`src/rtl/uart_hex_pkg.sv`:
```
// -----------------------------------------------------------------------------
// uart_hex_pkg
// Shared types and helpers for the UART hex value receiver.
//   rx_state_t    : byte receiver states (IDLE, START, DATA, STOP)
//   parse_state_t : line parser states (ACCUM, DISCARD)
//   ASCII_CR/LF   : line terminators
//   hex_nibble()  : ASCII byte -> {is_hex, nibble[3:0]}
// -----------------------------------------------------------------------------
package uart_hex_pkg;

  typedef enum logic [1:0] {
    IDLE  = 2'd0,
    START = 2'd1,
    DATA  = 2'd2,
    STOP  = 2'd3
  } rx_state_t;

  typedef enum logic {
    ACCUM   = 1'b0,
    DISCARD = 1'b1
  } parse_state_t;

  localparam logic [7:0] ASCII_CR = 8'h0D;
  localparam logic [7:0] ASCII_LF = 8'h0A;

  // Returns {is_hex, nibble}. Letters a-f/A-F share the low nibble 1..6,
  // so adding 9 maps them onto 10..15.
  function automatic logic [4:0] hex_nibble(input logic [7:0] b);
    logic [4:0] r;
    r = 5'd0;
    if (b >= 8'h30 && b <= 8'h39) begin
      r = {1'b1, b[3:0]};
    end else if ((b >= 8'h41 && b <= 8'h46) || (b >= 8'h61 && b <= 8'h66)) begin
      r = {1'b1, b[3:0] + 4'd9};
    end
    return r;
  endfunction

endpackage

```
`src/rtl/uart_hex_value_rx_uart_rx.sv`:
```
// -----------------------------------------------------------------------------
// uart_rx
// 8N1 UART byte receiver with a 2-flop input synchronizer.
//   clk        : system clock
//   rst_n      : asynchronous active-low reset
//   rx         : asynchronous serial line, idles high
//   byte_valid : one-cycle pulse, byte_data holds the received byte
//   byte_data  : last received byte (LSB first on the line)
//   frame_err  : one-cycle pulse when the stop bit is sampled low
// -----------------------------------------------------------------------------
module uart_rx
  import uart_hex_pkg::*;
#(
  parameter int CLK_HZ = 12_000_000,
  parameter int BAUD   = 115200
) (
  input  logic       clk,
  input  logic       rst_n,
  input  logic       rx,
  output logic       byte_valid,
  output logic [7:0] byte_data,
  output logic       frame_err
);

  localparam int CLKS_PER_BIT = CLK_HZ / BAUD;
  localparam int CNT_W        = $clog2(CLKS_PER_BIT);
  localparam logic [CNT_W-1:0] CNT_FULL = CNT_W'(CLKS_PER_BIT - 1);
  localparam logic [CNT_W-1:0] CNT_HALF = CNT_W'(CLKS_PER_BIT / 2 - 1);
  localparam logic [CNT_W-1:0] CNT_ONE  = CNT_W'(1);

  logic             r_sync1;
  logic             r_sync2;
  rx_state_t        r_state;
  logic [CNT_W-1:0] r_cnt;
  logic [2:0]       r_bit;
  logic [7:0]       r_shift;
  logic             r_byte_valid;
  logic             r_frame_err;

  rx_state_t        w_state_nxt;
  logic [CNT_W-1:0] w_cnt_nxt;
  logic [2:0]       w_bit_nxt;
  logic [7:0]       w_shift_nxt;
  logic             w_byte_valid_nxt;
  logic             w_frame_err_nxt;
  logic             w_rx_s;
  logic             w_tick;

  assign w_rx_s = r_sync2;
  assign w_tick = (r_cnt == '0);

  // Synchronizer idles high so reset does not look like a start bit.
  always_ff @(posedge clk or negedge rst_n) begin
    if (!rst_n) begin
      r_sync1 <= 1'b1;
      r_sync2 <= 1'b1;
    end else begin
      r_sync1 <= rx;
      r_sync2 <= r_sync1;
    end
  end

  always_ff @(posedge clk or negedge rst_n) begin
    if (!rst_n) begin
      r_state      <= IDLE;
      r_cnt        <= '0;
      r_bit        <= 3'd0;
      r_byte_valid <= 1'b0;
      r_frame_err  <= 1'b0;
    end else begin
      r_state      <= w_state_nxt;
      r_cnt        <= w_cnt_nxt;
      r_bit        <= w_bit_nxt;
      r_byte_valid <= w_byte_valid_nxt;
      r_frame_err  <= w_frame_err_nxt;
    end
  end

  // Data shift register carries no control meaning, so it is not reset.
  always_ff @(posedge clk) begin
    r_shift <= w_shift_nxt;
  end

  always_comb begin
    w_state_nxt      = r_state;
    w_cnt_nxt        = r_cnt;
    w_bit_nxt        = r_bit;
    w_shift_nxt      = r_shift;
    w_byte_valid_nxt = 1'b0;
    w_frame_err_nxt  = 1'b0;

    case (r_state)
      IDLE: begin
        if (!w_rx_s) begin
          w_state_nxt = START;
          w_cnt_nxt   = CNT_HALF;
        end
      end
      START: begin
        if (w_tick) begin
          // Line high again at mid start bit: a glitch, not a frame.
          if (w_rx_s) begin
            w_state_nxt = IDLE;
          end else begin
            w_state_nxt = DATA;
            w_cnt_nxt   = CNT_FULL;
            w_bit_nxt   = 3'd0;
          end
        end else begin
          w_cnt_nxt = r_cnt - CNT_ONE;
        end
      end
      DATA: begin
        if (w_tick) begin
          w_shift_nxt = {w_rx_s, r_shift[7:1]};
          w_cnt_nxt   = CNT_FULL;
          if (r_bit == 3'd7) begin
            w_state_nxt = STOP;
          end else begin
            w_bit_nxt = r_bit + 3'd1;
          end
        end else begin
          w_cnt_nxt = r_cnt - CNT_ONE;
        end
      end
      STOP: begin
        if (w_tick) begin
          w_state_nxt = IDLE;
          if (w_rx_s) begin
            w_byte_valid_nxt = 1'b1;
          end else begin
            w_frame_err_nxt = 1'b1;
          end
        end else begin
          w_cnt_nxt = r_cnt - CNT_ONE;
        end
      end
      default: w_state_nxt = IDLE;
    endcase
  end

  assign byte_valid = r_byte_valid;
  assign byte_data  = r_shift;
  assign frame_err  = r_frame_err;

endmodule

```
`src/rtl/uart_hex_value_rx.sv`:
```
// -----------------------------------------------------------------------------
// uart_hex_value_rx
// Receives ASCII hex lines over UART and commits 1-4 digit values.
//   clk         : system clock
//   rst_n       : asynchronous active-low reset
//   rx          : UART line (8N1, idles high)
//   value       : last committed 16-bit value (feeds led_nibble_display)
//   value_valid : one-cycle pulse when value changes
//   frame_err   : one-cycle pulse on a low stop bit
//   parse_err   : one-cycle pulse on a bad character or a 5th digit
// -----------------------------------------------------------------------------
module uart_hex_value_rx
  import uart_hex_pkg::*;
#(
  parameter int CLK_HZ = 12_000_000,
  parameter int BAUD   = 115200
) (
  input  logic        clk,
  input  logic        rst_n,
  input  logic        rx,
  output logic [15:0] value,
  output logic        value_valid,
  output logic        frame_err,
  output logic        parse_err
);

  logic         w_byte_valid;
  logic [7:0]   w_byte_data;
  logic         w_frame_err;
  logic [4:0]   w_hex;
  logic         w_eol;

  parse_state_t r_pstate;
  logic [15:0]  r_acc;
  logic [2:0]   r_cnt;
  logic [15:0]  r_value;
  logic         r_value_valid;
  logic         r_parse_err;
  logic         r_frame_err;

  parse_state_t w_pstate_nxt;
  logic [15:0]  w_acc_nxt;
  logic [2:0]   w_cnt_nxt;
  logic [15:0]  w_value_nxt;
  logic         w_value_valid_nxt;
  logic         w_parse_err_nxt;

  uart_rx #(
    .CLK_HZ (CLK_HZ),
    .BAUD   (BAUD)
  ) u_uart_rx (
    .clk        (clk),
    .rst_n      (rst_n),
    .rx         (rx),
    .byte_valid (w_byte_valid),
    .byte_data  (w_byte_data),
    .frame_err  (w_frame_err)
  );

  assign w_hex = hex_nibble(w_byte_data);
  assign w_eol = (w_byte_data == ASCII_CR) || (w_byte_data == ASCII_LF);

  always_ff @(posedge clk or negedge rst_n) begin
    if (!rst_n) begin
      r_pstate      <= ACCUM;
      r_acc         <= 16'h0000;
      r_cnt         <= 3'd0;
      r_value       <= 16'h0000;
      r_value_valid <= 1'b0;
      r_parse_err   <= 1'b0;
      r_frame_err   <= 1'b0;
    end else begin
      r_pstate      <= w_pstate_nxt;
      r_acc         <= w_acc_nxt;
      r_cnt         <= w_cnt_nxt;
      r_value       <= w_value_nxt;
      r_value_valid <= w_value_valid_nxt;
      r_parse_err   <= w_parse_err_nxt;
      r_frame_err   <= w_frame_err;
    end
  end

  always_comb begin
    w_pstate_nxt      = r_pstate;
    w_acc_nxt         = r_acc;
    w_cnt_nxt         = r_cnt;
    w_value_nxt       = r_value;
    w_value_valid_nxt = 1'b0;
    w_parse_err_nxt   = 1'b0;

    if (w_frame_err) begin
      // A corrupted byte poisons the rest of the line.
      w_pstate_nxt = DISCARD;
    end else if (w_byte_valid) begin
      case (r_pstate)
        ACCUM: begin
          if (w_hex[4]) begin
            if (r_cnt == 3'd4) begin
              w_parse_err_nxt = 1'b1;
              w_pstate_nxt    = DISCARD;
            end else begin
              w_acc_nxt = {r_acc[11:0], w_hex[3:0]};
              w_cnt_nxt = r_cnt + 3'd1;
            end
          end else if (w_eol) begin
            // Empty line (e.g. LF of a CRLF pair) is silently ignored.
            if (r_cnt != 3'd0) begin
              w_value_nxt       = r_acc;
              w_value_valid_nxt = 1'b1;
              w_acc_nxt         = 16'h0000;
              w_cnt_nxt         = 3'd0;
            end
          end else begin
            w_parse_err_nxt = 1'b1;
            w_pstate_nxt    = DISCARD;
          end
        end
        DISCARD: begin
          if (w_eol) begin
            w_acc_nxt    = 16'h0000;
            w_cnt_nxt    = 3'd0;
            w_pstate_nxt = ACCUM;
          end
        end
        default: w_pstate_nxt = ACCUM;
      endcase
    end
  end

  assign value       = r_value;
  assign value_valid = r_value_valid;
  assign parse_err   = r_parse_err;
  assign frame_err   = r_frame_err;

endmodule

```
`config.mk`:
```
export PLATFORM = asap7
export DESIGN_NAME = uart_hex_value_rx
export DESIGN_NICKNAME = d
export VERILOG_FILES = /design/src/rtl/uart_hex_pkg.sv /design/src/rtl/uart_hex_value_rx_uart_rx.sv /design/src/rtl/uart_hex_value_rx.sv
export SDC_FILE = /design/constraint.sdc
export NUM_CORES = 1
export LEC_CHECK = 0
export ABC_CLOCK_PERIOD_IN_PS = 381
export BUFFER_PORTS_ARGS = -buffer_cell BUFx2_ASAP7_75t_R
export CAP_MARGIN = 25
export CORE_UTILIZATION = 45
export CORNER = BC
export CTS_BUF_LIST = BUFx8_ASAP7_75t_R
export DETAILED_ROUTE_END_ITERATION = 12
export HOLD_SLACK_MARGIN = 3.0
export PLACE_DENSITY_LB_ADDON = 0.1
export SYNTH_ARGS = -nofsm -noshare
export SYNTH_HDL_FRONTEND = slang
export SYNTH_SLANG_ARGS = --single-unit
```
`constraint.sdc`:
```
# times in ps, capacitances in fF
create_clock -name clk -period 381 [get_ports clk]
set_input_delay 38.1 -clock clk [delete_from_list [all_inputs] [get_ports clk]]
set_output_delay 38.1 -clock clk [all_outputs]
set_load 0.5 [all_outputs]
```
`asap7_excerpts/config.mk`:
```
# From asap7/config.mk (excerpt)
# The design's config.mk overrides what is set with ?=.
export DONT_USE_CELLS          = *x1p*_ASAP7* *xp*_ASAP7*
export DONT_USE_CELLS          += SDF* ICG*
export PLACE_DENSITY ?= 0.60
export MIN_ROUTING_LAYER       ?= M2
export MIN_CLK_ROUTING_LAYER   ?= M4
export MAX_ROUTING_LAYER       ?= M7
```
`asap7_excerpts/tech.lef`:
```
# From asap7/lef/asap7_tech_1x_201209.lef (excerpt)
LAYER M1
  TYPE ROUTING ;
  DIRECTION VERTICAL ;
  PITCH 0.036 ;
  WIDTH 0.018 ;
END M1
LAYER M2
  TYPE ROUTING ;
  DIRECTION HORIZONTAL ;
  WIDTH 0.018 ;
  PITCH 0.045 0.036 ;
END M2
LAYER M3
  TYPE ROUTING ;
  DIRECTION VERTICAL ;
  PITCH 0.036 ;
  WIDTH 0.018 ;
END M3
LAYER M4
  TYPE ROUTING ;
  DIRECTION HORIZONTAL ;
  PITCH 0.048 ;
  WIDTH 0.024 ;
END M4
LAYER M5
  TYPE ROUTING ;
  DIRECTION VERTICAL ;
  PITCH 0.048 ;
  WIDTH 0.024 ;
END M5
LAYER M6
  TYPE ROUTING ;
  DIRECTION HORIZONTAL ;
  PITCH 0.064 ;
  WIDTH 0.032 ;
END M6
LAYER M7
  TYPE ROUTING ;
  DIRECTION VERTICAL ;
  PITCH 0.064 ;
  WIDTH 0.032 ;
  TYPE ROUTING ;
  DIRECTION VERTICAL ;
END M7
# From asap7/lef/asap7sc7p5t_28_R_1x_220121a.lef (excerpt)
SITE asap7sc7p5t
  CLASS CORE ;
  SIZE 0.054 BY 0.270 ;
END asap7sc7p5t
```
`asap7_excerpts/setRC.tcl`:
```
# From asap7/setRC.tcl (excerpt)
# kohm/um and fF/um, for estimates until the routed wires are extracted.
set_layer_rc -layer M2 -resistance 4.62311E-02 -capacitance 1.84542E-01
set_layer_rc -layer M3 -resistance 3.63251E-02 -capacitance 1.53955E-01
set_layer_rc -layer M4 -resistance 2.03083E-02 -capacitance 1.89434E-01
set_layer_rc -layer M5 -resistance 1.93005E-02 -capacitance 1.71593E-01
set_layer_rc -layer M6 -resistance 1.18619E-02 -capacitance 1.76146E-01
set_layer_rc -layer M7 -resistance 1.25311E-02 -capacitance 1.47030E-01
set_wire_rc -signal -resistance 3.23151E-02 -capacitance 1.73323E-01
set_wire_rc -clock -resistance 5.13971E-02 -capacitance 1.44549E-01
```
`asap7_excerpts/cells.lib`:
```
/* Excerpt of the cell library that the flow read, with its values unchanged. Cells: for some kinds
   of gate, the type with the most instances after synthesis (run 1). Some cells of the worst setup
   path after layout (run 1) are included. Some of that path's arcs have their delay table, with
   only the index points near the path's slews and loads. Further tables are examples, with their
   first few index points only. All files have the units and conditions of the first. Other cells,
   attributes and tables are omitted. */
/* asap7/lib/NLDM/asap7sc7p5t_AO_RVT_FF_nldm_211120.lib.gz */
library (asap7sc7p5t_AO_RVT_FF_nldm_211120) {
  delay_model : table_lookup;
  capacitive_load_unit (1,ff);
  leakage_power_unit : "1pW";
  time_unit : "1ps";
  voltage_unit : "1V";
  nom_temperature : 0;
  nom_voltage : 0.77;
  operating_conditions (PVT_0P77V_0C) {
    process : 1;
    temperature : 0;
    voltage : 0.77;
  }
  power_lut_template (power_template_7x7_x1) {
    variable_1 : input_transition_time;
    variable_2 : total_output_net_capacitance;
  }
  cell (AOI21x1_ASAP7_75t_R) {
    area : 0.11664;
    leakage_power () {
      value : 80.7926;
    }
    pin (Y) {
      direction : output;
      function : "(!A1 * !B) + (!A2 * !B)";
      max_capacitance : 23.04;
      internal_power () {
        related_pin : "B";
        when : "(!A1 * !A2)";
        rise_power (power_template_7x7_x1) {
          index_1 ("5, 10");
          index_2 ("0.36, 0.72");
          values ( \
            "0.3248, 0.329582", \
            "0.319334, 0.321987" \
          );
        }
      }
    }
    pin (A1) {
      direction : input;
      capacitance : 1.23979;
      rise_capacitance : 1.22328;
      fall_capacitance : 1.23979;
    }
    pin (A2) {
      direction : input;
      capacitance : 1.08977;
      rise_capacitance : 1.08884;
      fall_capacitance : 1.08977;
    }
    pin (B) {
      direction : input;
      capacitance : 1.24162;
      rise_capacitance : 1.24162;
      fall_capacitance : 1.23913;
    }
  }
}
/* asap7/lib/NLDM/asap7sc7p5t_INVBUF_RVT_FF_nldm_220122.lib.gz */
library (asap7sc7p5t_INVBUF_RVT_FF_nldm_211120) {
  cell (INVx1_ASAP7_75t_R) {
    area : 0.04374;
    leakage_power () {
      value : 32.6162;
    }
    pin (Y) {
      direction : output;
      function : "!A";
      max_capacitance : 46.08;
    }
    pin (A) {
      direction : input;
      capacitance : 0.683716;
      rise_capacitance : 0.683678;
      fall_capacitance : 0.683716;
    }
  }
}
/* asap7/lib/NLDM/asap7sc7p5t_OA_RVT_FF_nldm_211120.lib.gz */
library (asap7sc7p5t_OA_RVT_FF_nldm_211120) {
  lu_table_template (delay_template_7x7_x1) {
    variable_1 : input_net_transition;
    variable_2 : total_output_net_capacitance;
  }
  cell (OA211x2_ASAP7_75t_R) {
    area : 0.11664;
    pin (Y) {
      direction : output;
      function : "(A1 * B * C) + (A2 * B * C)";
      max_capacitance : 92.16;
      timing () {
        related_pin : "A2";
        timing_sense : positive_unate;
        timing_type : combinational;
        cell_rise (delay_template_7x7_x1) {
          index_1 ("5, 10");
          index_2 ("2.88, 5.76");
          values ( \
            "21.8162, 26.5838", \
            "22.9737, 27.7527" \
          );
        }
      }
    }
    pin (A1) {
      direction : input;
      capacitance : 0.541166;
      rise_capacitance : 0.536639;
      fall_capacitance : 0.541166;
    }
    pin (A2) {
      direction : input;
      capacitance : 0.570419;
      rise_capacitance : 0.570067;
      fall_capacitance : 0.570419;
    }
    pin (B) {
      direction : input;
      capacitance : 0.437017;
      rise_capacitance : 0.437017;
      fall_capacitance : 0.430291;
    }
    pin (C) {
      direction : input;
      capacitance : 0.447261;
      rise_capacitance : 0.447261;
      fall_capacitance : 0.439142;
    }
  }
}
/* asap7/lib/NLDM/asap7sc7p5t_SIMPLE_RVT_FF_nldm_211120.lib.gz */
library (asap7sc7p5t_SIMPLE_RVT_FF_nldm_250407) {
  lu_table_template (delay_template_7x7) {
    variable_1 : input_net_transition;
    variable_2 : total_output_net_capacitance;
  }
  cell (AND3x1_ASAP7_75t_R) {
    area : 0.08748;
    pin (Y) {
      direction : output;
      function : "(A * B * C)";
      max_capacitance : 46.08;
      timing () {
        related_pin : "B";
        timing_sense : positive_unate;
        timing_type : combinational;
        cell_rise (delay_template_7x7) {
          index_1 ("40, 80");
          index_2 ("0.72, 1.44");
          values ( \
            "22.2795, 24.9614", \
            "26.2325, 28.9676" \
          );
        }
      }
    }
    pin (A) {
      direction : input;
      capacitance : 0.653322;
      rise_capacitance : 0.652422;
      fall_capacitance : 0.653322;
    }
    pin (B) {
      direction : input;
      capacitance : 0.612447;
      rise_capacitance : 0.612447;
      fall_capacitance : 0.601276;
    }
    pin (C) {
      direction : input;
      capacitance : 0.645417;
      rise_capacitance : 0.645417;
      fall_capacitance : 0.633478;
    }
  }
  cell (NAND2x1_ASAP7_75t_R) {
    area : 0.08748;
    pin (Y) {
      direction : output;
      function : "(!A) + (!B)";
      max_capacitance : 46.08;
      timing () {
        related_pin : "B";
        timing_sense : negative_unate;
        timing_type : combinational;
        cell_fall (delay_template_7x7) {
          index_1 ("10, 20, 40");
          index_2 ("2.88, 5.76, 11.52");
          values ( \
            "11.0664, 16.9149, 28.5445", \
            "13.8238, 19.9753, 31.6101", \
            "17.3905, 25.3686, 37.7962" \
          );
        }
      }
    }
    pin (A) {
      direction : input;
      capacitance : 1.07898;
      rise_capacitance : 1.07898;
      fall_capacitance : 1.04531;
    }
    pin (B) {
      direction : input;
      capacitance : 1.08055;
      rise_capacitance : 1.07894;
      fall_capacitance : 1.08055;
    }
  }
  cell (OR4x1_ASAP7_75t_R) {
    area : 0.10206;
    pin (Y) {
      direction : output;
      function : "(A) + (B) + (C) + (D)";
      max_capacitance : 46.08;
      timing () {
        related_pin : "C";
        timing_sense : positive_unate;
        timing_type : combinational;
        cell_fall (delay_template_7x7) {
          index_1 ("20, 40");
          index_2 ("11.52, 23.04, 46.08");
          values ( \
            "57.2928, 84.2386, 137.544", \
            "60.5524, 87.5018, 140.802" \
          );
        }
      }
    }
    pin (A) {
      direction : input;
      capacitance : 0.65693;
      rise_capacitance : 0.65693;
      fall_capacitance : 0.65538;
    }
    pin (B) {
      direction : input;
      capacitance : 0.613645;
      rise_capacitance : 0.602144;
      fall_capacitance : 0.613645;
    }
    pin (C) {
      direction : input;
      capacitance : 0.612334;
      rise_capacitance : 0.599666;
      fall_capacitance : 0.612334;
    }
    pin (D) {
      direction : input;
      capacitance : 0.630443;
      rise_capacitance : 0.61667;
      fall_capacitance : 0.630443;
    }
  }
}
/* asap7/lib/NLDM/asap7sc7p5t_SEQ_RVT_FF_nldm_220123.lib */
library (asap7sc7p5t_SEQ_RVT_FF_nldm_220123) {
  lu_table_template (delay_template_7x7) {
    variable_1 : input_net_transition;
    variable_2 : total_output_net_capacitance;
  }
  power_lut_template (passive_power_template_7x1) {
    variable_1 : input_transition_time;
  }
  cell (DFFASRHQNx1_ASAP7_75t_R) {
    area : 0.37908;
    leakage_power () {
      value : 190.671;
    }
    pin (QN) {
      direction : output;
      function : "IQN";
      max_capacitance : 46.08;
    }
    pin (CLK) {
      direction : input;
      capacitance : 0.503152;
      rise_capacitance : 0.503152;
      fall_capacitance : 0.502958;
      internal_power () {
        when : "(!D * !RESETN * !SETN * !QN)";
        rise_power (passive_power_template_7x1) {
          index_1 ("5, 10, 20");
          values ( \
            "0.3345, 0.32966, 0.324972" \
          );
        }
      }
    }
    pin (D) {
      direction : input;
      capacitance : 0.623429;
      rise_capacitance : 0.623429;
      fall_capacitance : 0.620511;
    }
    pin (RESETN) {
      direction : input;
      capacitance : 0.802909;
      rise_capacitance : 0.802909;
      fall_capacitance : 0.800303;
    }
    pin (SETN) {
      direction : input;
      capacitance : 1.16446;
      rise_capacitance : 1.16211;
      fall_capacitance : 1.16446;
    }
    ff (IQN,IQNN) {
      clear : "!SETN";
      clocked_on : "CLK";
      next_state : "!D";
      preset : "!RESETN";
    }
  }
  cell (DFFHQNx1_ASAP7_75t_R) {
    area : 0.2916;
    pin (QN) {
      direction : output;
      function : "IQN";
      max_capacitance : 46.08;
      timing () {
        related_pin : "CLK";
        timing_sense : non_unate;
        timing_type : rising_edge;
        cell_rise (delay_template_7x7) {
          index_1 ("10, 20");
          index_2 ("2.88, 5.76, 11.52");
          values ( \
            "44.0722, 53.2093, 69.1807", \
            "46.6707, 55.7888, 71.7458" \
          );
        }
      }
    }
    pin (CLK) {
      direction : input;
      capacitance : 0.52201;
      rise_capacitance : 0.517449;
      fall_capacitance : 0.52201;
    }
    pin (D) {
      direction : input;
      capacitance : 0.62135;
      rise_capacitance : 0.62135;
      fall_capacitance : 0.619256;
    }
    ff (IQN,IQNN) {
      clocked_on : "CLK";
      next_state : "!D";
    }
  }
}
```
* Word-level counts from Yosys, hierarchy flattened
Index checks and enable logic that the tools add are counted.
** Cells by class
- Add/subtract/negate cells :: 4
- $lt $le $gt $ge :: 6
- Equal/unequal tests :: 20
- Mux-type cells :: 53
- Bitwise logic cells :: 3
- Reductions and logical operators :: 16
** Operators by type and width (count)
- $mux W16 :: 5
- $mux W7 :: 5
- $pmux W16 S2 :: 1
- $pmux W7 S4 :: 1
- $mux W3 :: 9
- $mux W1 :: 20
- $eq A8 B4 Y1 const B :: 2
- $ge A8 B7 Y1 const B :: 2
- $le A8 B7 Y1 const B :: 2
- $mux W2 :: 6
- $ne A3 B3 Y1 const B :: 4
- $pmux W3 S2 :: 2
- $reduce_and A6 Y1 :: 2
- $mux W5 :: 2
- $ne A2 B2 Y1 const B :: 5
- $reduce_and A5 Y1 :: 2
- $ge A8 B6 Y1 const B :: 1
- $le A8 B6 Y1 const B :: 1
- $ne A2 B1 Y1 const B :: 4
- $pmux W2 S4 :: 1
- $logic_not A7 Y1 :: 1
- $sub A7 B1 Y7 const B :: 1
- $add A3 B1 Y3 const B :: 2
- $eq A3 B3 Y1 const B :: 2
- other kinds (12) :: 19
** Word-level totals
- Register bits after elaboration :: 63
- Input bits :: 3
- Logic and storage cells :: 117

* Longest topological paths before layout
Gate-level depths: netlist (run 1).
- Depth after elaboration :: 9
- Mapped depth :: 9
- Gate-level depth less buffers :: 6

* Modules after synthesis
Synthesis (run 1) repeated with hierarchy kept, for this count alone.
** Second synthesis, totals
- Cell total of the unflattened synthesis :: 323
- Area total of the unflattened synthesis :: 47.254 µm²
** By module, submodules not included
- uart_hex_value_rx :: instances 1, cells each 194, area an instance 29.320 µm², seq. area each 14.784 µm²
- uart_rx :: instances 1, cells each 129, area an instance 17.933 µm², seq. area each 8.398 µm²

* Least setup slack after synthesis (run 1)
OpenSTA, ideal clock, no wires.
- Path type :: register -> register
- Start :: reg u_uart_rx.r_shift[1] (netlist: u_uart_rx.byte_data[1])
- End :: reg r_acc[10]
- Setup time :: 15.7 ps
- Data arrival time :: 207.8 ps
- Required time :: 365.3 ps
- Setup slack :: 157.5 ps
- Cell stages (with the launch flop) :: 9
- Path buffers :: 2
- Period minus slack after synthesis :: 223.5 ps
- Cell sequence :: DFFHQNx1 INVx1 AND3x1 OAI21x1 AOI211x1 OA21x2 BUFx12f BUFx12f OAI22x1
** On the way
- Word-level cells in the longest chain between the ends :: 7
** RTL lines
- start: declaration :: line uart_hex_value_rx_uart_rx.sv:36 : logic [7:0] r_shift;
- start signal: assignment :: line uart_hex_value_rx_uart_rx.sv:81 : r_shift <= w_shift_nxt;
- $ge A8 B7 Y1 or $le A8 B7 Y1 (tied branches) :: line uart_hex_pkg.sv:33 : end else if ((b >= 8'h41 && b <= 8'h46) || (b >= 8'h61 && b <= 8'h66)) begin
- $logic_and A1 B1 Y1 :: line uart_hex_pkg.sv:33
- $logic_or A1 B1 Y1 :: line uart_hex_pkg.sv:33
- $mux W5 :: line uart_hex_pkg.sv:33
- $mux W5 :: line uart_hex_pkg.sv:31 : if (b >= 8'h30 && b <= 8'h39) begin
- $ne A3 B3 Y1 (no line) or $mux W16 (tied branches)
- $reduce_and A6 Y1 (no line) or $pmux W16 S2 (tied branches)
- end signal: assignment :: line uart_hex_value_rx.sv:74 : r_acc <= w_acc_nxt;
- end: declaration :: line uart_hex_value_rx.sv:34 : logic [15:0] r_acc;
Parallel ways exist; a longest one is shown, timed or not.
A chain may end at the register's enable or synchronous reset.

* Final worst setup path (run 1)
- Start :: reg u_uart_rx.r_shift[2] (netlist: u_uart_rx.byte_data[2])
- End :: reg r_cnt[0]
** On the way
- Word-level cells in the longest chain between the ends :: 7
** RTL lines
- $ge A8 B7 Y1 or $le A8 B7 Y1 (tied branches) :: line uart_hex_pkg.sv:33
- $logic_and A1 B1 Y1 :: line uart_hex_pkg.sv:33
- $logic_or A1 B1 Y1 :: line uart_hex_pkg.sv:33
- $mux W5 :: line uart_hex_pkg.sv:33
- $mux W5 :: line uart_hex_pkg.sv:31
- $ne A3 B3 Y1 (no line) or $mux W3 (tied branches)
- $reduce_and A6 Y1 (no line) or $pmux W3 S2 (tied branches)
- end signal: assignment :: line uart_hex_value_rx.sv:75 : r_cnt <= w_cnt_nxt;
- end: declaration :: line uart_hex_value_rx.sv:35 : logic [2:0] r_cnt;
Parallel ways exist; a longest one is shown, timed or not.

* Use of the excerpt's cells after synthesis (run 1)
** Instances and area
- DFFASRHQNx1 :: count 55, area of all instances 20.849 µm²
- INVx1 :: count 38, area of all instances 1.662 µm²
- AOI21x1 :: count 26, area of all instances 3.033 µm²
- AND3x1 :: count 18, area of all instances 1.575 µm²
- NAND2x1 :: count 16, area of all instances 1.400 µm²
- DFFHQNx1 :: count 8, area of all instances 2.333 µm²
- OR4x1 :: count 5, area of all instances 0.510 µm²
- OA211x2 :: count 4, area of all instances 0.467 µm²
- other types (22) :: count 126, area of all instances 13.618 µm²
- total :: count 296, area of all instances 45.446 µm²

* Cell delays on the worst setup path of the routed design (run 1)
Extracted parasitics: loads include the wires, and delays are computed at the effective capacitance, not at the whole load.
** Launch
- Path type :: register -> register
- Clock arrival at the launching flip-flop :: 39.4 ps
** Arcs
- DFFHQNx1 :: pins CLK to QN, transitions rise to rise, wire delay to the input 0.0 ps, slew at the input 11.6 ps, fanout 7, output load 6.15 fF, cell delay 54.4 ps
- AND3x1 :: pins B to Y, transitions rise to rise, wire delay to the input 0.8 ps, slew at the input 45.3 ps, fanout 1, output load 0.64 fF, cell delay 22.5 ps
- OA211x2 :: pins A2 to Y, transitions rise to rise, wire delay to the input 0.0 ps, slew at the input 9.2 ps, fanout 5, output load 3.97 fF, cell delay 24.4 ps
- NAND2x1 :: pins B to Y, transitions rise to fall, wire delay to the input 0.5 ps, slew at the input 18.7 ps, fanout 6, output load 5.63 fF, cell delay 19.1 ps
- OR4x1 :: pins C to Y, transitions fall to fall, wire delay to the input 0.3 ps, slew at the input 30.1 ps, fanout 17, output load 23.57 fF, cell delay 83.2 ps
- AND2x2 :: pins B to Y, transitions fall to fall, wire delay to the input 2.3 ps, slew at the input 131.0 ps, fanout 1, output load 1.28 fF, cell delay 36.3 ps
- AOI21x1 :: pins B to Y, transitions fall to rise, wire delay to the input 0.1 ps, slew at the input 10.6 ps, fanout 1, output load 0.67 fF, cell delay 9.0 ps
** At the end point
- Data arrival time :: 292.3 ps
- Required time :: 406.2 ps
- Setup slack :: 113.9 ps

==> results of run 1 <==
[timing repair]
action	in CTS	in global routing
hold buffers	1	0
hold endpoints to repair	1	0
setup buffers	0	0
[per-layer routing]
metal / share of wire, % / track usage, %
M5: 2.2 / 2.581
M4: 5.9 / 1.575
M7: 0 / 0
M3: 50 / 12.02
M2: 41 / 14.54
M6: 0 / 0
[sequential cells by signal (all words and copies together) (netlist names)]
| name | cells |
|---|---|
| r_acc | 16 |
| u_uart_rx.r_cnt | 7 |
| value | 16 |
| r_pstate | 1 |
| u_uart_rx.frame_err | 1 |
| frame_err | 1 |
| value_valid | 1 |
| r_cnt | 3 |
| u_uart_rx.r_state | 2 |
| parse_err | 1 |
| u_uart_rx.r_sync1 | 1 |
| u_uart_rx.byte_data | 8 |
| u_uart_rx.byte_valid | 1 |
| u_uart_rx.r_bit | 3 |
| u_uart_rx.r_sync2 | 1 |
[cells by family (layout without fill, tap and decap cells)]
family,count (synthesis),after routing
XOR/XNOR,4,4
AO/OA/AOI/OAI,79,79
buffers and inverters,55,76
flip-flops,63,63
AND/OR/NAND/NOR,94,94
other,1,55
[placed cells by master (no fill, tap or decap), types with 2 or more instances in the layout]
cell,netlist,routed
DFFASRHQNx1,55,55
TIEHIx1,1,55
INVx1,38,38
AOI21x1,26,26
AND2x2,24,24
BUFx2,7,22
AND3x1,18,18
NAND2x1,16,16
OAI22x1,16,16
AO21x1,12,12
OR3x1,11,11
OA21x2,10,10
BUFx8,0,10
NOR2x1,8,8
DFFHQNx1,8,8
OAI21x1,7,7
AND4x1,5,5
OR4x1,5,5
AND5x1,4,4
OA211x2,4,4
XNOR2x2,4,4
NAND3x1,2,2
INVx4,0,2
[stage by stage]
step | instance area, µm² | util (%) | power [mW] | hold slack, ps
after floorplan | 47.81 | - | 0.1654 | 12.31
after global placement | 49.56 | 51.04 | 0.1700 | 31.77
after detailed placement | 49.56 | 51.04 | 0.1701 | 32.71
after CTS | 52.11 | 53.66 | 0.4031 | 7.608
after global routing | 52.11 | 53.66 | 0.4126 | 6.072
final | 52.11 | 53.66 | 0.3996 | 8.411
[final timing paths]
path                                                  start                              to
max                        u_uart_rx.byte_data[2]$_DFFE_PP_            r_cnt[0]$_DFFE_PN0P_
min                                                      rx     u_uart_rx.r_sync1$_DFF_PN1_
max reg2reg                u_uart_rx.byte_data[2]$_DFFE_PP_            r_cnt[0]$_DFFE_PN0P_
min reg2reg                     u_uart_rx.r_sync1$_DFF_PN1_     u_uart_rx.r_sync2$_DFF_PN1_
max in group asynchronous                             rst_n     u_uart_rx.r_sync1$_DFF_PN1_
min in group asynchronous                             rst_n  u_uart_rx.r_cnt[0]$_DFFE_PN0P_
[final cells by class]
| class | count | area share (%) |
|---|---|---|
| Clock inverter | 6 | 1.399 |
| Tap cell | 72 | 4.029 |
| Multi-Input combinational cell | 177 | 35.84 |
| Tie cell | 55 | 4.617 |
| Sequential cell | 63 | 44.49 |
| Inverter | 38 | 3.190 |
| Clock buffer | 10 | 3.358 |
| Timing Repair Buffer | 22 | 3.078 |
[power by group through the flow]
stage | logic [mW] | clock network [mW] | registers (mW)
after floorplan | 0.00642 | 0 | 0.159
after global placement | 0.0105 | 0 | 0.159
after detailed placement | 0.0106 | 0 | 0.159
after CTS | 0.0108 | 0.237 | 0.156
after global routing | 0.0119 | 0.245 | 0.155
final | 0.0108 | 0.233 | 0.156
==> flow_summary.json, run 1 <==
{
  "synth_xor_area_share_pct": 1.412,
  "regArea_um2": 23.18,
  "io_pins": 22,
  "synth_compound_area_share_pct": 20.66,
  "r2r_slack_ps": 114,
  "cap_violations": 0,
  "drc": 0,
  "end_kind": "flop",
  "diodes": 0,
  "combPwrFrac_pct": 2.7,
  "ys_ff_latch": 63,
  "finClkSkew_ps": 2.145,
  "post_cts_resized": 0,
  "coreArea_um2": 97.10,
  "drt-pass1-iter-count": 4,
  "grt.overflow.total": 0,
  "switchingPower_mw": 0.1157,
  "synth_area_leaders": "DFFASRHQNx1 (46%), AOI21x1 (6.7%), DFFHQNx1 (5.1%)",
  "leakagePower_nw": 25.20,
  "htreeDepth": 3,
  "peakVddDrop_mv": 2.181,
  "drive_gt1_share_pct": 22.10,
  "cts_tree": "done",
  "fillers": 506,
  "r2r_cells": 6,
  "vias_per_cell": 6.284,
  "start_util_pct": 46.80,
  "clock_latency_ps": 40,
  "p_seq_share_pct": 38.9,
  "dr_wl_m4_um": 41,
  "dp_cells": 426,
  "worstPathCellList": "AND3x1, OA211x2, NAND2x1, OR4x1, AND2x2, AOI21x1",
  "track_usage_pct": 6.247,
  "synth_seq_area_share_pct": 51.01,
  "die_y_um": 12.05,
  "die_area_um2": 145.2,
  "totalWireLength_um": 695,
  "fin_tns_setup_ps": 0,
  "cp_slowest_cell": "OR4x1",
  "syn_avg_cell_area_um2": 0.1535,
  "synthArstFlopShare_pct": 87.30,
  "dr_total_vias": 2784,
  "wl_m3_um": 349,
  "hp-class": "in2reg",
  "clock_path_buffers": 2,
  "die_x_um": 12.05,
  "holdPathStages": 2,
  "clkTransAtPathRegs_ps": 12,
  "cp-start-kind": "flop",
  "clkSinkCount": 63,
  "status": "finished, final reports clean",
  "power_switching_share_pct": 28.96,
  "worstPathArrival_ps": 292,
  "maxSlewHeadroom_pct": 37.75,
  "path_buf_inv": 0,
  "dp_hpwl_um": 498.8,
  "path_max_fanout": 17,
  "dp_slack_ps": 115.0,
  "rsz0062_at_grt": "no",
  "critPathTopFamily": "simple AND/OR/NAND/NOR gates",
  "synth_top_cell_by_area": "DFFASRHQNx1",
  "worst_pin_slew_ps": 199.2,
  "yosysWarnings": 1,
  "power_density_mw_per_mm2": 7668,
  "wl_per_cell_um": 1.569,
  "grt_pass1_wl_um": 1186,
  "areaGrowthSynthToFinish_pct": 14.66,
  "port-buffer-count": 21,
  "synth_comb_area_leader": "compound AO/OA/AOI/OAI gates",
  "critical_path_class": "reg2reg",
  "synth.distinct_cells": 30,
  "fin_nets": 369,
  "grt_pass1_vias": 2564,
  "routabilityCongestion": 0.5288,
  "drv_slew": 0,
  "yosysMostFrequentCell": "DFFASRHQNx1",
  "power.internal_mw": 0.2838,
  "clock-root-buffer": "BUFx8",
  "layout.cells.non_filler": 443,
  "hold_viol": 0,
  "setup_viol": 0,
  "synth_common_cells": "DFFASRHQNx1 (55), INVx1 (38), AOI21x1 (26), AND2x2 (24), AND3x1 (18)",
  "critPathMaxStageDelay_ps": 83,
  "synth_top_area_share_pct": 45.88,
  "syn_inst": 296,
  "wl_m2_um": 288,
  "tritoncts.num_buffers": 9,
  "drt_iter0_markers": 89,
  "yosys_most_used_dff": "DFFASRHQNx1",
  "synthesis.area_um2": 45.45,
  "crit_cells": 6,
  "antenna_left": 0,
  "post-route-period-util_pct": 70.11,
  "grt_max_degree": 56,
  "std_cell_rows": 36,
  "clock_power_share_pct": 58.4,
  "finalCriticalPeriod_ps": 267.1,
  "synth_fa_ha_area_share_pct": 0,
  "synthSimpleGateAreaFrac_pct": 19.02,
  "multiInputGateArea_um2": 18.68,
  "fmax_mhz": 3743,
  "post-route-worst-setup-slack_ps": 113.9,
  "cp_data_required_time_ps": 406
}
Power figures use the tool's default switching activity.
==> run 2, diff against run 1 <==
--- a/config.mk
+++ b/config.mk
@@ -5,7 +5,8 @@
 export SDC_FILE = /design/constraint.sdc
 export NUM_CORES = 1
 export LEC_CHECK = 0
-export ABC_CLOCK_PERIOD_IN_PS = 381
+export ABC_AREA = 1
+export ABC_CLOCK_PERIOD_IN_PS = 280
 export BUFFER_PORTS_ARGS = -buffer_cell BUFx2_ASAP7_75t_R
 export CAP_MARGIN = 25
 export CORE_UTILIZATION = 45
==> constraint.sdc (replaced) <==
# times in ps, capacitances in fF
create_clock -name clk -period 280 [get_ports clk]
set_input_delay 28 -clock clk [delete_from_list [all_inputs] [get_ports clk]]
set_output_delay 28 -clock clk [all_outputs]
set_load 0.5 [all_outputs]
==> run 2 against run 1 <==
  * Combinational power grew 56%
  * Count of clock-buffer cells in the layout is the same
  * Setup slack lost 79 ps
  * Clock skew grew 0.23 ps
  * Critical path type unchanged
==> flow_summary.json, run 2 <==
{
  "vias_per_cell": 5.852,
  "synth_top_area_share_pct": 39.48,
  "wl_m2_um": 328,
  "layout_common_cells": "OAI21x1 (76), INVx1 (63), NAND2x1 (58)",
  "placed_area_um2": 57.81,
  "worstPathCellList": "INVx4, NAND2x2, OAI21x1, OAI21x1, NAND2x1, OAI21x1, OA21x2",
  "tritoncts.num_buffers": 9,
  "wl_per_cell_um": 1.413,
  "rsz0062_at_grt": "no",
  "dr_wl_m4_um": 43,
  "die_area_um2": 164.7,
  "cap_violations": 0,
  "critPathTopFamily": "compound AO/OA/AOI/OAI gates",
  "cts_tree": "done",
  "r2r-start": "u_uart_rx.byte_data[2]$_DFFE_PP_",
  "antenna_left": 0,
  "maxSlewHeadroom_pct": 51.47,
  "synthArstFlopShare_pct": 87.30,
  "path_buf_inv": 1,
  "drv_slew": 0,
  "critPathMaxStageDelay_ps": 71,
  "post-route-period-util_pct": 87.54,
  "fillers": 624,
  "fmax_mhz": 4080,
  "clkTransAtPathRegs_ps": 12,
  "synth_seq_area_share_pct": 43.90,
  "hp-class": "in2async",
  "cp_data_required_time_ps": 305,
  "r2r-end": "r_pstate$_DFFE_PN0P_",
  "synth_top_cell_by_area": "DFFASRHQNx1",
  "grt.overflow.total": 0,
  "grt_pass1_wl_um": 1332,
  "grt_max_degree": 39,
  "post-route-worst-setup-slack_ps": 34.89,
  "worst_path_most_repeated_cell": "OAI21x1",
  "cts_setup_buffers": 0,
  "diodes": 0,
  "syn_avg_cell_area_um2": 0.1420,
  "end_kind": "flop",
  "synth_common_cells": "OAI21x1 (76), INVx1 (61), NAND2x1 (58), DFFASRHQNx1 (55), NOR2x1 (22)",
  "syn_inst": 372,
  "die_x_um": 12.83,
  "regArea_um2": 23.18,
  "total_power_mw": 0.5230,
  "dr_total_vias": 3131,
  "finalCriticalPeriod_ps": 245.1,
  "dp_hpwl_um": 566.6,
  "synthesis.area_um2": 52.81,
  "wl_m3_um": 370,
  "synth_area_leaders": "DFFASRHQNx1 (39%), OAI21x1 (17%), NAND2x1 (9.6%)",
  "crit_cells": 7,
  "fin_util_pct": 52.81,
  "finClkSkew_ps": 2.375,
  "fin_tns_setup_ps": 0,
  "setup_viol": 0,
  "hold_viol": 0,
  "die_y_um": 12.83,
  "std_cell_rows": 39,
  "areaGrowthSynthToFinish_pct": 13.72,
  "grt_pass1_vias": 2980,
  "status": "finished, final reports clean",
  "routabilityCongestion": 0.5077,
  "fin_nets": 455,
  "clock_latency_ps": 40,
  "leakagePower_nw": 30.52,
  "multiInputGateArea_um2": 24.74,
  "drc": 0,
  "ys_ff_latch": 63,
  "worstPathArrival_ps": 270,
  "r2r_slack_ps": 35,
  "final_common_cell": "OAI21x1",
  "clock-root-buffer": "BUFx8",
  "cp-start-kind": "flop",
  "layout.cells.non_filler": 535,
  "dp_cells": 517,
  "yosysWarnings": 1,
  "drt_iter0_markers": 32,
  "dp_slack_ps": 35.68,
  "worst_pin_slew_ps": 155.3,
  "drive_gt1_share_pct": 18.16,
  "critical_path_class": "reg2reg",
  "cp_slowest_cell": "OAI21x1",
  "path_max_fanout": 20,
  "track_usage_pct": 6.143,
  "clock_path_buffers": 2,
  "r2r_cells": 7,
  "coreArea_um2": 113.7,
  "peakVddDrop_mv": 4.028,
  "holdWs_ps": 8.712,
  "synth.distinct_cells": 32,
  "yosys_most_used_dff": "DFFASRHQNx1",
  "yosysMostFrequentCell": "OAI21x1",
  "start_util_pct": 46.44,
  "port-buffer-count": 21,
  "io_pins": 22,
  "clkSinkCount": 63,
  "htreeDepth": 3,
  "drt-pass1-iter-count": 3,
  "totalWireLength_um": 756,
  "design_area_um2": 60.06,
  "power_density_mw_per_mm2": 8709
}
[run 2: cell type report]
class / instances / share of cell area (%)
clock buffers: 10 / 2.913
clock inverters: 6 / 0.5827
inverters: 68 / 5.293
multi-input cells: 227 / 41.20
flip-flops and latches: 63 / 38.60
well taps: 78 / 3.787
tie cells: 55 / 4.006
repair buffers: 28 / 3.617
[run 2: power by group]
group	total, mW	internal (mW)	switching, mW	leakage [nW]
logic	0.0169	0.00217	0.0147	22.0
clock network	0.295	0.168	0.127	1.72
registers	0.212	0.211	0.000417	6.84
total	0.523	0.381	0.142	30.5
[run 2: repair_timing]
| item | 4_1_cts | 5_1_grt |
|---|---|---|
| endpoints found under the hold margin | 1 | 0 |
| hold buffers | 2 | 0 |
| gates resized for setup | 0 | 0 |
[run 2: worst max path at each step]
stage / endpoint / slack [ps] / startpoint
floorplan: r_cnt[2]$_DFFE_PN0P_ / 68 / u_uart_rx.byte_data[2]$_DFFE_PP_
global placement: r_pstate$_DFFE_PN0P_ / 38 / u_uart_rx.byte_data[2]$_DFFE_PP_
detailed placement: r_pstate$_DFFE_PN0P_ / 36 / u_uart_rx.byte_data[2]$_DFFE_PP_
CTS: r_pstate$_DFFE_PN0P_ / 35 / u_uart_rx.byte_data[2]$_DFFE_PP_
global route: r_acc[4]$_DFFE_PN0P_ / 26 / u_uart_rx.byte_data[2]$_DFFE_PP_
finish: r_pstate$_DFFE_PN0P_ / 35 / u_uart_rx.byte_data[2]$_DFFE_PP_
[run 2: kinds of logic (layout without fill, tap and decap cells)]
| family | Yosys count | in the layout | synth area share, % |
|---|---|---|---|
| and+or+nand+nor | 116 | 116 | 22.31 |
| other | 1 | 55 | 0.08283 |
| DFF | 63 | 63 | 43.90 |
| xor gates and xnor gates | 7 | 7 | 2.126 |
| buffers and inverters | 81 | 112 | 9.166 |
| AOI/OAI and AO/OA | 104 | 104 | 22.42 |
[run 2: per-layer routing]
layer	GRT usage, %	share of wire, %
M4	2.137	5.7
M3	12.03	49
M5	1.706	1.7
M6	0	0
M7	0	0
M2	14.33	43
==> run 3, diff against run 2 <==
--- a/config.mk
+++ b/config.mk
@@ -15,6 +15,7 @@
 export DETAILED_ROUTE_END_ITERATION = 12
 export HOLD_SLACK_MARGIN = 3.0
 export PLACE_DENSITY_LB_ADDON = 0.1
+export SETUP_SLACK_MARGIN = 40.0
 export SYNTH_ARGS = -nofsm -noshare
 export SYNTH_HDL_FRONTEND = slang
 export SYNTH_SLANG_ARGS = --single-unit
==> run 3 against run 2 <==
  * Sequential cell count did not move
  * Utilization grew 0.13 points
  * Critical path depth up 3
  * Register-to-register slack better by 17 ps
  * Highest routed layer unchanged
  * Fmax rose by 7.2%
  * Sequential share of layout area barely moved
  * Clock power about the same
  * Via count is 1.5% higher
  * Global-route usage is 0.11 points higher
  * Setup slack better by 17 ps
==> flow_summary.json, run 3 (synthesis results as in run 2) <==
{
  "status": "finished, final reports clean",
  "cap_violations": 0,
  "dp_cells": 517,
  "leakagePower_nw": 30.71,
  "r2r-end": "value[0]$_DFFE_PN0P_",
  "drv_slew": 0,
  "start_util_pct": 46.44,
  "grt.overflow.total": 0,
  "rsz0062_at_grt": "no",
  "port-buffer-count": 21,
  "grt_max_degree": 39,
  "clkSinkCount": 63,
  "hold_viol": 0,
  "clock-root-buffer": "BUFx8",
  "regArea_um2": 23.21,
  "layout_common_cells": "OAI21x1 (77), INVx1 (63), NAND2x1 (58)",
  "dr_total_vias": 3179,
  "final_common_cell": "OAI21x1",
  "drc": 0,
  "fmax_mhz": 4375,
  "diodes": 0,
  "die_y_um": 12.83,
  "cts_tree": "done",
  "path_max_fanout": 16,
  "dp_hpwl_um": 566.6,
  "worstPathArrival_ps": 263,
  "cp_slowest_cell": "DFFHQNx1",
  "drt-pass1-iter-count": 3,
  "critPathTopFamily": "simple AND/OR/NAND/NOR gates",
  "power_density_mw_per_mm2": 8697,
  "die_area_um2": 164.7,
  "cp_data_required_time_ps": 314,
  "coreArea_um2": 113.7,
  "peakVddDrop_mv": 4.028,
  "hp-class": "in2async",
  "cp-start-kind": "flop",
  "totalWireLength_um": 774,
  "worst_pin_slew_ps": 132.9,
  "clkTransAtPathRegs_ps": 12,
  "worstPathCellList": "INVx5, NAND2x2, NOR2x1, OAI21x1, NOR2x2, NAND2x1, NOR2x2, BUFx6f, NAND2x1, OAI21x1",
  "fin_tns_setup_ps": 0,
  "r2r_cells": 10,
  "end_kind": "flop",
  "vias_per_cell": 5.931,
  "die_x_um": 12.83,
  "setup_viol": 0,
  "fillers": 622,
  "track_usage_pct": 6.250,
  "antenna_left": 0,
  "r2r_slack_ps": 51,
  "clock_latency_ps": 40,
  "routabilityCongestion": 0.5077,
  "finalCriticalPeriod_ps": 228.6,
  "maxSlewHeadroom_pct": 58.46,
  "grt_pass1_vias": 2999,
  "clock_path_buffers": 2,
  "grt_pass1_wl_um": 1352,
  "post-route-period-util_pct": 81.63,
  "areaGrowthSynthToFinish_pct": 14.00,
  "critPathMaxStageDelay_ps": 59,
  "critical_path_class": "reg2reg",
  "path_buf_inv": 2,
  "wl_per_cell_um": 1.444,
  "finClkSkew_ps": 2.487,
  "r2r-start": "u_uart_rx.byte_data[1]$_DFFE_PP_",
  "drive_gt1_share_pct": 18.56,
  "io_pins": 22,
  "htreeDepth": 3,
  "layout.cells.non_filler": 536,
  "fin_nets": 456,
  "std_cell_rows": 39,
  "tritoncts.num_buffers": 9,
  "multiInputGateArea_um2": 24.86,
  "drt_iter0_markers": 43,
  "fin_util_pct": 52.94
}
run 3: changes by cell type in the layout (fill, tap and decap cells not counted):
cell	delta
OAI21x1	+1
DFFHQNx1	-2
DFFHQNx2	+2
run 3: metal layers:
layer	wire length [µm]	vias to the layer above	global-route usage [%]
M7	0	-	0
M5	13	0	1.706
M3	377	85	12.18
M4	50	14	2.235
M1	-	1275	-
M6	0	0	0
M2	333	1805	14.62
run 3: through the flow:
stage                     setup WS, ps  area (µm²)  total power [mW]  hold slack [ps]
after detailed placement         35.68       57.81            0.2329            29.20
after CTS                        46.76       60.17            0.5292            9.290
final                            51.44       60.20            0.5235            8.784
after global routing             42.57       60.20            0.5411            9.412
after floorplan                  68.21       55.17            0.2257            2.208
after global placement           38.50       57.81            0.2330            29.30
run 3: where the power goes:
group / internal (mW) / switching [mW]
Combinational: 0.00217 / 0.0147
Sequential: 0.211 / 0.000420
Clock: 0.168 / 0.127
run 3: layout make-up:
class,count,share of cell area [%]
multi-input combinational,228,41.29
sequential,63,38.56
inverter,68,5.280
tie,55,3.996
tap,78,3.778
timing repair buffer,28,3.609
clock buffer,10,2.906
clock inverter,6,0.5813
run 3: what timing repair did:
item | 4_1_cts | 5_1_grt
pin swaps | 1 | 0
hold endpoints to repair | 1 | 0
setup buffers | 0 | 0
cloned | 1 | 0
hold buffers | 2 | 0
endpoints found under the setup margin | 20 | 12
resized for setup | 0 | 2
run 3: how the worst max path moves through the flow:
stage,end,slack (ps),cells after the start,start
6_report,value[0]$_DFFE_PN0P_,51,10,u_uart_rx.byte_data[1]$_DFFE_PP_
5_1_grt,value[11]$_DFFE_PN0P_,43,10,u_uart_rx.byte_data[1]$_DFFE_PP_
4_1_cts,value[11]$_DFFE_PN0P_,47,10,u_uart_rx.byte_data[2]$_DFFE_PP_
3_5_place_dp,r_pstate$_DFFE_PN0P_,36,7,u_uart_rx.byte_data[2]$_DFFE_PP_
3_3_place_gp,r_pstate$_DFFE_PN0P_,38,7,u_uart_rx.byte_data[2]$_DFFE_PP_
2_1_floorplan,r_cnt[2]$_DFFE_PN0P_,68,10,u_uart_rx.byte_data[2]$_DFFE_PP_
run 3: worst register-to-register path, stage delays in order, from the launching register on:
cell,delay [ps]
DFFHQNx1,59
INVx5,14
NAND2x2,12
NOR2x1,10
OAI21x1,20
NOR2x2,15
NAND2x1,15
NOR2x2,23
BUFx6f,27
NAND2x1,20
OAI21x1,9
